### src/rtl/reg_file_ram_2r1w.sv
// Two-read, one-write register file with registered read ports.
// Same-edge read/write collisions return the old word; forwarding happens outside.
module reg_file_ram_2r1w #(
   parameter int DATA_WIDTH = 32,
   parameter int ADDR_WIDTH = 4
) (
   input  logic                  clk,
   input  logic                  reset,
   input  logic                  wren,
   input  logic [ADDR_WIDTH-1:0] wraddress,
   input  logic [DATA_WIDTH-1:0] data,
   input  logic                  rden_1,
   input  logic [ADDR_WIDTH-1:0] rdaddress_1,
   output logic [DATA_WIDTH-1:0] q_1,
   input  logic                  rden_2,
   input  logic [ADDR_WIDTH-1:0] rdaddress_2,
   output logic [DATA_WIDTH-1:0] q_2
);

   localparam int DEPTH = 2 ** ADDR_WIDTH;

   logic [DATA_WIDTH-1:0] mem [DEPTH];

   // NOTE: the storage array is reset on purpose, so it builds as flops rather
   // than a RAM macro; the CPU relies on every register reading 0 after reset.
   always_ff @(posedge clk or posedge reset) begin
      if (reset) begin
         for (int i = 0; i < DEPTH; i++) begin
            mem[i] <= '0;
         end
      end else if (wren) begin
         mem[wraddress] <= data;
      end
   end

   // NOTE: non-blocking updates mean the reads below see mem as it was before
   // this edge's write, which is exactly the old-data collision behaviour.
   always_ff @(posedge clk or posedge reset) begin
      if (reset) begin
         q_1 <= '0;
         q_2 <= '0;
      end else begin
         if (rden_1) q_1 <= mem[rdaddress_1];
         if (rden_2) q_2 <= mem[rdaddress_2];
      end
   end

endmodule

### config.mk
export PLATFORM = ihp-sg13g2
export DESIGN_NAME = reg_file_ram_2r1w
export DESIGN_NICKNAME = d
export VERILOG_FILES = /design/src/rtl/reg_file_ram_2r1w.sv
export SDC_FILE = /design/constraint.sdc
export NUM_CORES = 1
export LEC_CHECK = 0
export ABC_AREA = 1
export ABC_CLOCK_PERIOD_IN_PS = 12400
export BUFFER_PORTS_ARGS = -buffer_cell sg13g2_buf_2
export CAP_MARGIN = 10
export CORE_MARGIN = 20
export CORE_UTILIZATION = 48
export CTS_CLUSTER_DIAMETER = 50
export DETAILED_ROUTE_END_ITERATION = 8
export GPL_TIMING_DRIVEN = 1
export PLACE_DENSITY = 0.68
export SLEW_MARGIN = 20
export SYNTH_ARGS = -nofsm -noshare
export SYNTH_HDL_FRONTEND = slang
export SYNTH_SLANG_ARGS = --single-unit
export TNS_END_PERCENT = 5
### constraint.sdc
create_clock -name clk -period 12.4 [get_ports clk]
set_input_delay 2.48 -clock clk [delete_from_list [all_inputs] [get_ports clk]]
set_output_delay 2.48 -clock clk [all_outputs]
set_load 0.02 [all_outputs]
Word level (Yosys, flattened, before mapping)
Index checks and enable logic that the tools add are counted.
Operators by class
  magnitude comparators: 4
  multiplexer cells: 9
  bitwise operators: 3
  reductions and logical operators: 1
Operators with widths (count)
  bitwise mux 512 bit: 1
  binary-select mux 32 bit (select 4 bit): 2
  two-way mux 32 bit: 5
  demux 32 bit (select 4 bit): 1
  greater-or-equal comparator 5 bit (second input constant): 3
  NOT 4 -> 5 bit: 3
  less-than comparator 5 x 1 -> 1 bit (second input constant): 1
  logical AND 1 bit: 1
Word-level totals
  flip-flop bits (word level): 576
  output and inout bits: 64
  logic and storage cells: 35

Logic depth before layout (Yosys ltp)
Gate-level depths: netlist of run 1.
  depth in word-level cells: 6
  depth in mapped cells: 13
  gate-level depth less buffers: 9

Worst setup path before layout of run 1
No wires, ideal clock.
  path kind: input port to flip-flop
  from: in rdaddress_1[2]
  to: reg q_1[2]
  library setup time: 0.117 ns
  arrival: 3.180 ns
  data required time: 12.283 ns
  setup slack: 9.103 ns
  cell stages on the path: 13
  buffers on the path: 4
  cells stage by stage: buf_16 inv_8 buf_16 buf_16 buf_16 nand2_2 nand3_1 nand2_2 nand2_2 nand3_1 nand2_2 nand2_2 nand2_2
On the way
  word-level cells in the longest chain between the ends: 4
Ends and longest elaborated chain
  start: declaration: RTL line 13  | input logic [ADDR_WIDTH-1:0] rdaddress_1,
  NOT 4 -> 5 bit (not written as such): RTL line 43  | if (rden_1) q_1 <= mem[rdaddress_1];
  binary-select mux 32 bit (select 4 bit): RTL line 43
  two-way mux 32 bit (not written as such) (2 in a row): RTL line 43
  end signal: assignment: RTL line 43
  end: declaration: RTL line 14  | output logic [DATA_WIDTH-1:0] q_1,
No other way between the ends. The select of a mux whose other input is x is not followed.
A chain may end at the register's enable or synchronous reset.

==> results of run 1 <==
==> registers in the layout, summed over array words and instances (netlist names) <==
name and cells:
q_1 32, mem 512, q_2 32
==> worst max-delay path, delay by kind of cell <==
family / cells / cell delay [ns]
buffers and inverters: 10 / 2.13
==> per-layer routing <==
layer / global-route usage [%] / wire, microns / up-vias
Metal2: 28.1 / 74000 / 15200
Metal1: - / - / 16100
Metal3: 20.1 / 72500 / 1000
Metal5: 0 / 135 / -
Metal4: 0.527 / 7900 / 12
==> placed cells by master (no fill, tap or decap) <==
cell type,count
inv_1,141
nand3_1,611
nand2b_1,25
nand2_2,429
dfrbpq_1,576
and3_1,1
a21oi_1,71
buf_2,112
inv_4,10
inv_8,2
nor3_2,2
buf_1,621
o21ai_1,455
nand2_1,1710
nor2_2,1
buf_8,10
inv_2,12
nand3b_1,8
nor2b_1,51
buf_16,125
nor2_1,124
==> final timing paths <==
| kind | startpoint | endpoint | slack, ns | depth (start not counted) |
|---|---|---|---|---|
| setup / recovery | reset | mem[276]$_DFFE_PP0P_ | 7.95 | 10 |
| max in group clk | rdaddress_2[2] | q_2[1]$_DFFE_PP0P_ | 7.96 | 17 |
| hold reg to reg | mem[12]$_DFFE_PP0P_ | mem[12]$_DFFE_PP0P_ | 0.29 | 2 |
| min in group asynchronous | reset | q_1[2]$_DFFE_PP0P_ | 2.49 | 2 |
| hold / removal | mem[12]$_DFFE_PP0P_ | mem[12]$_DFFE_PP0P_ | 0.29 | 2 |
| setup reg to reg | mem[381]$_DFFE_PP0P_ | q_1[29]$_DFFE_PP0P_ | 11.34 | 7 |
==> metrics by stage <==
| stage | utilization [%] | instance area (sq um) | setup slack, ns | cells | hold slack (ns) |
|---|---|---|---|---|---|
| detailed placement | 47.8 | 63600 | 7.59 | 4927 | 0.282 |
| global route | 52.4 | 69800 | 7.83 | 5097 | 0.301 |
| CTS | 52.4 | 69800 | 8.02 | 5097 | 0.290 |
| floorplan | - | 64600 | 0.0466 | 4579 | 0.267 |
| finish | 52.4 | 69800 | 7.95 | 5097 | 0.287 |
| global placement | 47.8 | 63600 | 7.66 | 4927 | 0.278 |
==> final cells by class <==
| cell class | count | share of cell area [%] |
|---|---|---|
| Inverter | 130 | 1.07 |
| Clock inverter | 35 | 0.367 |
| Clock buffer | 135 | 8.46 |
| Sequential cell | 576 | 40.4 |
| Timing Repair Buffer | 733 | 7.91 |
| Multi-Input combinational cell | 3488 | 41.8 |
==> cell families after synthesis <==
logic type,Yosys count
compound gates,526
flops,576
simple gates,2962
buf+inv,515
==> power by group through the flow <==
| stage | clock network [mW] | logic [mW] | registers [mW] |
|---|---|---|---|
| finish | 2.22 | 0.750 | 3.19 |
| global route | 2.28 | 0.843 | 3.22 |
| CTS | 2.21 | 0.743 | 3.19 |
| detailed placement | 0 | 0.737 | 3.20 |
| global placement | 0 | 0.717 | 3.20 |
| floorplan | 0 | 0.580 | 3.25 |
==> impl_metrics.env, run 1 <==
export IMPL_synth_top_cell_by_area="dfrbpq_1"
export IMPL_pwr_density_cell_nw_per_um2=88.2
export IMPL_tap_cells=0
export IMPL_die_w_microns=407
export IMPL_p_switching_mw=1.34
export IMPL_drive_gt1_share_pct=13.8
export IMPL_leakagePower_nw=4360
export IMPL_cts_buffers=112
export IMPL_crit_top_cell="buf_1"
export IMPL_yosysSeqAreaShare_pct=43.7
export IMPL_max_vdd_ir_drop_uv=4820
export IMPL_clock_latency_ns=0.35
export IMPL_port_buffer_count=112
export IMPL_multi_input_area_sq_um=29100
export IMPL_cp_max_fo=8
export IMPL_hpwl_mm=117
export IMPL_finalCritPeriodShare_pct=35.9
export IMPL_num_nets_final=5090
export IMPL_start_kind="input pin"
export IMPL_crit_required_ns=12.58
export IMPL_cts_clk_slew_worst_paths_ns=0.02
export IMPL_die_area_sq_um=166000
export IMPL_final_hold_viol_count=0
export IMPL_drc_errors=0
export IMPL_yosysMostFrequentCell="nand2_1"
export IMPL_antenna_left=0
export IMPL_switching_share_pct=21.7
export IMPL_syn_nets=4628
export IMPL_post_cts_setup_buffer_count=0
export IMPL_fp_row_count=96
export IMPL_yosysWarnings=1
export IMPL_hold_buffers=0
export IMPL_drv_fanout=1
export IMPL_routed_via_density=6.33
export IMPL_root_buffer="buf_16"
export IMPL_synth_top_area_share_pct=43.7
export IMPL_fin_skew_ns=0.0127
export IMPL_antenna_cells=0
export IMPL_min_delay_path_class="register to register"
export IMPL_htreeDepth=4
export IMPL_max_cap_violations=0
export IMPL_vias=32300
export IMPL_path_cells="buf_2, inv_1, buf_1, buf_1, buf_1, buf_1, buf_1, buf_1, buf_1, buf_1"
export IMPL_finalWirelength_mm=154
export IMPL_synth_area_top_cells="dfrbpq_1 (44%), nand2_1 (19%), nand3_1 (8.6%), nand2_2 (7.2%), o21ai_1 (6.4%)"
export IMPL_grt_pass1_wl_mm=233
export IMPL_clkPwrFrac_pct=36.0
export IMPL_intPower_mw=4.82
export IMPL_netlist_cell_type_count=21
export IMPL_synth_seq_cells=576
export IMPL_cts_tree="built"
export IMPL_worstPathArrival_ns=4.63
export IMPL_synth_flop_cell="dfrbpq_1"
export IMPL_synthTopCellsByCount="nand2_1 (1710), nand3_1 (611), dfrbpq_1 (576)"
export IMPL_synth_area_sq_um=64600
export IMPL_synth_comb_area_leader="simple AND/OR/NAND/NOR gates"
export IMPL_io_pins=113
export IMPL_drt_wirelength_per_cell_microns=30.3
export IMPL_seqPwrFrac_pct=51.8
export IMPL_coreArea_sq_um=133000
export IMPL_slowest_delay_ns=0.28
export IMPL_cts_resized=0
export IMPL_grt_total_usage_pct=12.0
export IMPL_dr_pass1_iters=5
export IMPL_p_comb_share_pct=12.2
export IMPL_overflow=0
export IMPL_p_total_mw=6.16
export IMPL_finalCriticalPeriod_ns=4.45
export IMPL_synthSimpleGateAreaFrac_pct=37.7
export IMPL_status="finished with violations"
export IMPL_clockBufferDepth=3
export IMPL_setup_viol=0
export IMPL_rsz0062_at_grt="no"
export IMPL_seq_area_sq_um=28200
export IMPL_final_setup_tns_ns=0
export IMPL_max_freq_mhz=225
export IMPL_num_fill_cells=7639
export IMPL_synth_area_mux_share_pct=0
export IMPL_grt_pass1_vias=31600
export IMPL_synth_compound_area_share_pct=7.39
export IMPL_gp_congestion=0.518
export IMPL_die_h_microns=407
export IMPL_slew_viol_final=0
export IMPL_tightest_slew_ns=0.485
export IMPL_cp_end_kind="asynchronous set/reset pin"
export IMPL_synth_xor_area_share_pct=0
export IMPL_initial_core_util_pct=48.6
export IMPL_violations="max-fanout violations"
export IMPL_area_growth_syn_to_layout_pct=8.02
export IMPL_slowest_stage="buf_1"
export IMPL_antenna_found_initial=0
export IMPL_slew_limit_headroom_pct=80.6
export IMPL_worstSetupPathType="input pin to asynchronous set/reset pin"
export IMPL_drtIter0Drc=1920
export IMPL_synth_cells=4579
export IMPL_clock_sinks=576
export IMPL_grt_max_degree=17
export IMPL_avgSynthCellArea_sq_um=14.1
(Power assumes the default switching activity.)
==> run 2: changes to the inputs <==
--- a/config.mk
+++ b/config.mk
@@ -6,7 +6,7 @@
 export NUM_CORES = 1
 export LEC_CHECK = 0
 export ABC_AREA = 1
-export ABC_CLOCK_PERIOD_IN_PS = 12400
+export ABC_CLOCK_PERIOD_IN_PS = 4500
 export BUFFER_PORTS_ARGS = -buffer_cell sg13g2_buf_2
 export CAP_MARGIN = 10
 export CORE_MARGIN = 20
@@ -14,7 +14,7 @@
 export CTS_CLUSTER_DIAMETER = 50
 export DETAILED_ROUTE_END_ITERATION = 8
 export GPL_TIMING_DRIVEN = 1
-export PLACE_DENSITY = 0.68
+export PLACE_DENSITY = 0.66
 export SLEW_MARGIN = 20
 export SYNTH_ARGS = -nofsm -noshare
 export SYNTH_HDL_FRONTEND = slang
==> constraint.sdc (replaced) <==
create_clock -name clk -period 4.5 [get_ports clk]
set_input_delay 0.9 -clock clk [delete_from_list [all_inputs] [get_ports clk]]
set_output_delay 0.9 -clock clk [all_outputs]
set_load 0.02 [all_outputs]
==> run 2 against run 1 <==
- global-route usage is 0.16 points higher
- sequential share of layout area is 0.077 points higher
- combinational power grew to 2.7 times the previous value
- the flow still finishes with violations (max-fanout violations)
- critical path type is now input pin to register
- total power grew to 2.7 times the previous value
- largest cell class unchanged
- routed wire length is 0.84% higher
- largest power group unchanged
- worst setup slack worse by 6.0 ns
- sequential cell count stayed put
==> impl_metrics.env, run 2 (synthesis gave the netlist of run 1 again) <==
export IMPL_status="finished with violations"
export IMPL_violations="max-fanout violations"
export IMPL_grt_total_usage_pct=12.1
export IMPL_timing_hold_ws_ns=0.285
export IMPL_slowest_stage="buf_1"
export IMPL_largest_register_ffs=512
export IMPL_vias=32200
export IMPL_pwr_density_cell_nw_per_um2=241
export IMPL_placed_cells=4930
export IMPL_port_buffer_count=112
export IMPL_cts_tree="built"
export IMPL_antenna_left=0
export IMPL_finalCriticalPeriod_ns=2.50
export IMPL_cts_clk_slew_worst_paths_ns=0.02
export IMPL_num_fill_cells=7771
export IMPL_io_pins=113
export IMPL_finalCritPeriodShare_pct=55.6
export IMPL_path_cells="buf_2, buf_1, buf_1, buf_1, buf_1, buf_1, buf_1, nand2_1, nand3_1, nand2_1, nand2_1, nand3_1, nand2_2, nand2_2, nand2_2"
export IMPL_initial_core_util_pct=48.6
export IMPL_dp_slack_ns=1.66
export IMPL_stdcell_count=5103
export IMPL_final_common_cell="nand2_1"
export IMPL_crit_required_ns=4.73
export IMPL_min_delay_path_class="register to register"
export IMPL_die_area_sq_um=166000
export IMPL_start_kind="input pin"
export IMPL_cp_end_kind="register"
export IMPL_critPathBufInv=7
export IMPL_coreArea_sq_um=133000
export IMPL_grt_pass1_vias=31800
export IMPL_grt_max_degree=17
export IMPL_tap_cells=0
export IMPL_crit_top_cell="buf_1"
export IMPL_max_freq_mhz=399
export IMPL_worstSetupPathType="input pin to register"
export IMPL_cp_max_fo=8
export IMPL_p_total_mw=16.8
export IMPL_top_register="mem"
export IMPL_leakagePower_nw=4340
export IMPL_hold_buffers=0
export IMPL_htreeDepth=4
export IMPL_setup_viol=0
export IMPL_post_cts_setup_buffer_count=0
export IMPL_die_w_microns=407
export IMPL_drive_gt1_share_pct=14.0
export IMPL_gp_congestion=0.512
export IMPL_area_growth_syn_to_layout_pct=7.81
export IMPL_cts_buffers=110
export IMPL_max_cap_violations=0
export IMPL_die_h_microns=407
export IMPL_clock_latency_ns=0.35
export IMPL_reg_top3="mem x512, q_1 x32, q_2 x32"
export IMPL_drtIter0Drc=1851
export IMPL_routed_via_density=6.31
export IMPL_slowest_delay_ns=0.22
export IMPL_mostFrequentLayoutCells="nand2_1 (1710), buf_1 (620), nand3_1 (611)"
export IMPL_final_hold_viol_count=0
export IMPL_antenna_found_initial=0
export IMPL_drv_fanout=1
export IMPL_finalWirelength_mm=156
export IMPL_tightest_slew_ns=0.511
export IMPL_worstPathArrival_ns=2.73
export IMPL_hpwl_mm=120
export IMPL_final_setup_tns_ns=0
export IMPL_grt_pass1_wl_mm=235
export IMPL_clockBufferDepth=3
export IMPL_rsz0062_at_grt="no"
export IMPL_root_buffer="buf_16"
export IMPL_slew_viol_final=0
export IMPL_fp_row_count=96
export IMPL_fin_skew_ns=0.00901
export IMPL_antenna_cells=0
export IMPL_dr_pass1_iters=5
export IMPL_slew_limit_headroom_pct=79.6
export IMPL_path_delay_family="buffers and inverters"
export IMPL_setup_slack_ns=2.00
export IMPL_drc_errors=0
export IMPL_num_nets_final=5091
export IMPL_overflow=0
export IMPL_max_vdd_ir_drop_uv=19900
export IMPL_drt_wirelength_per_cell_microns=30.5
export IMPL_clock_sinks=576
export IMPL_cts_resized=0
[run 2: cell types whose count changed in the layout (fill, tap and decap cells not counted), sizes merged]
cell  delta
buf      -1
inv      +7
[run 2: tightest hold or removal path: cells and delay by family (launching register included)]
kind | cells | cell delay (ns)
and+or+nand+nor | 1 | 0.04
DFF | 1 | 0.17
AOI/OAI and AO/OA | 1 | 0.04
[run 2: final timing paths]
kind	slack, ns	startpoint	to	cells after the start
worst max-delay path	2.00	rdaddress_1[2]	q_1[1]$_DFFE_PP0P_	15
worst min-delay path	0.29	mem[118]$_DFFE_PP0P_	mem[118]$_DFFE_PP0P_	2
worst max register to register	3.44	mem[221]$_DFFE_PP0P_	q_1[29]$_DFFE_PP0P_	8
worst min register to register	0.29	mem[118]$_DFFE_PP0P_	mem[118]$_DFFE_PP0P_	2
max in group asynchronous	2.42	reset	mem[145]$_DFFE_PP0P_	8
min in group asynchronous	1.03	reset	mem[385]$_DFFE_PP0P_	3
[run 2: stage by stage]
stage | util (%) | instance area (sq um)
floorplan | - | 64600
global placement | 47.8 | 63700
detailed placement | 47.8 | 63700
CTS | 52.3 | 69700
global route | 52.3 | 69700
finish | 52.3 | 69700
[run 2: per-layer routing]
metal   wire length [microns]  global-route usage (%)  vias to the layer above
Metal4                   7780                   0.377                       16
Metal1                      -                       -                    16100
Metal2                  74700                    28.5                    15100
Metal5                    159                  0.0123                        -
Metal3                  73200                    20.5                     1005
[run 2: layout make-up]
class | count | area, sq um | share of cell area [%]
Clock buffer | 131 | 5660 | 8.12
Clock inverter | 42 | 336 | 0.482
Inverter | 130 | 749 | 1.08
Multi-Input combinational cell | 3488 | 29100 | 41.8
Sequential cell | 576 | 28200 | 40.5
Timing Repair Buffer | 736 | 5550 | 7.97
[run 2: report_power, final]
group | internal (mW) | total, mW | switching (mW)
sequential | 8.24 | 8.80 | 0.560
clock | 4.07 | 5.92 | 1.85
combinational | 0.804 | 2.06 | 1.25
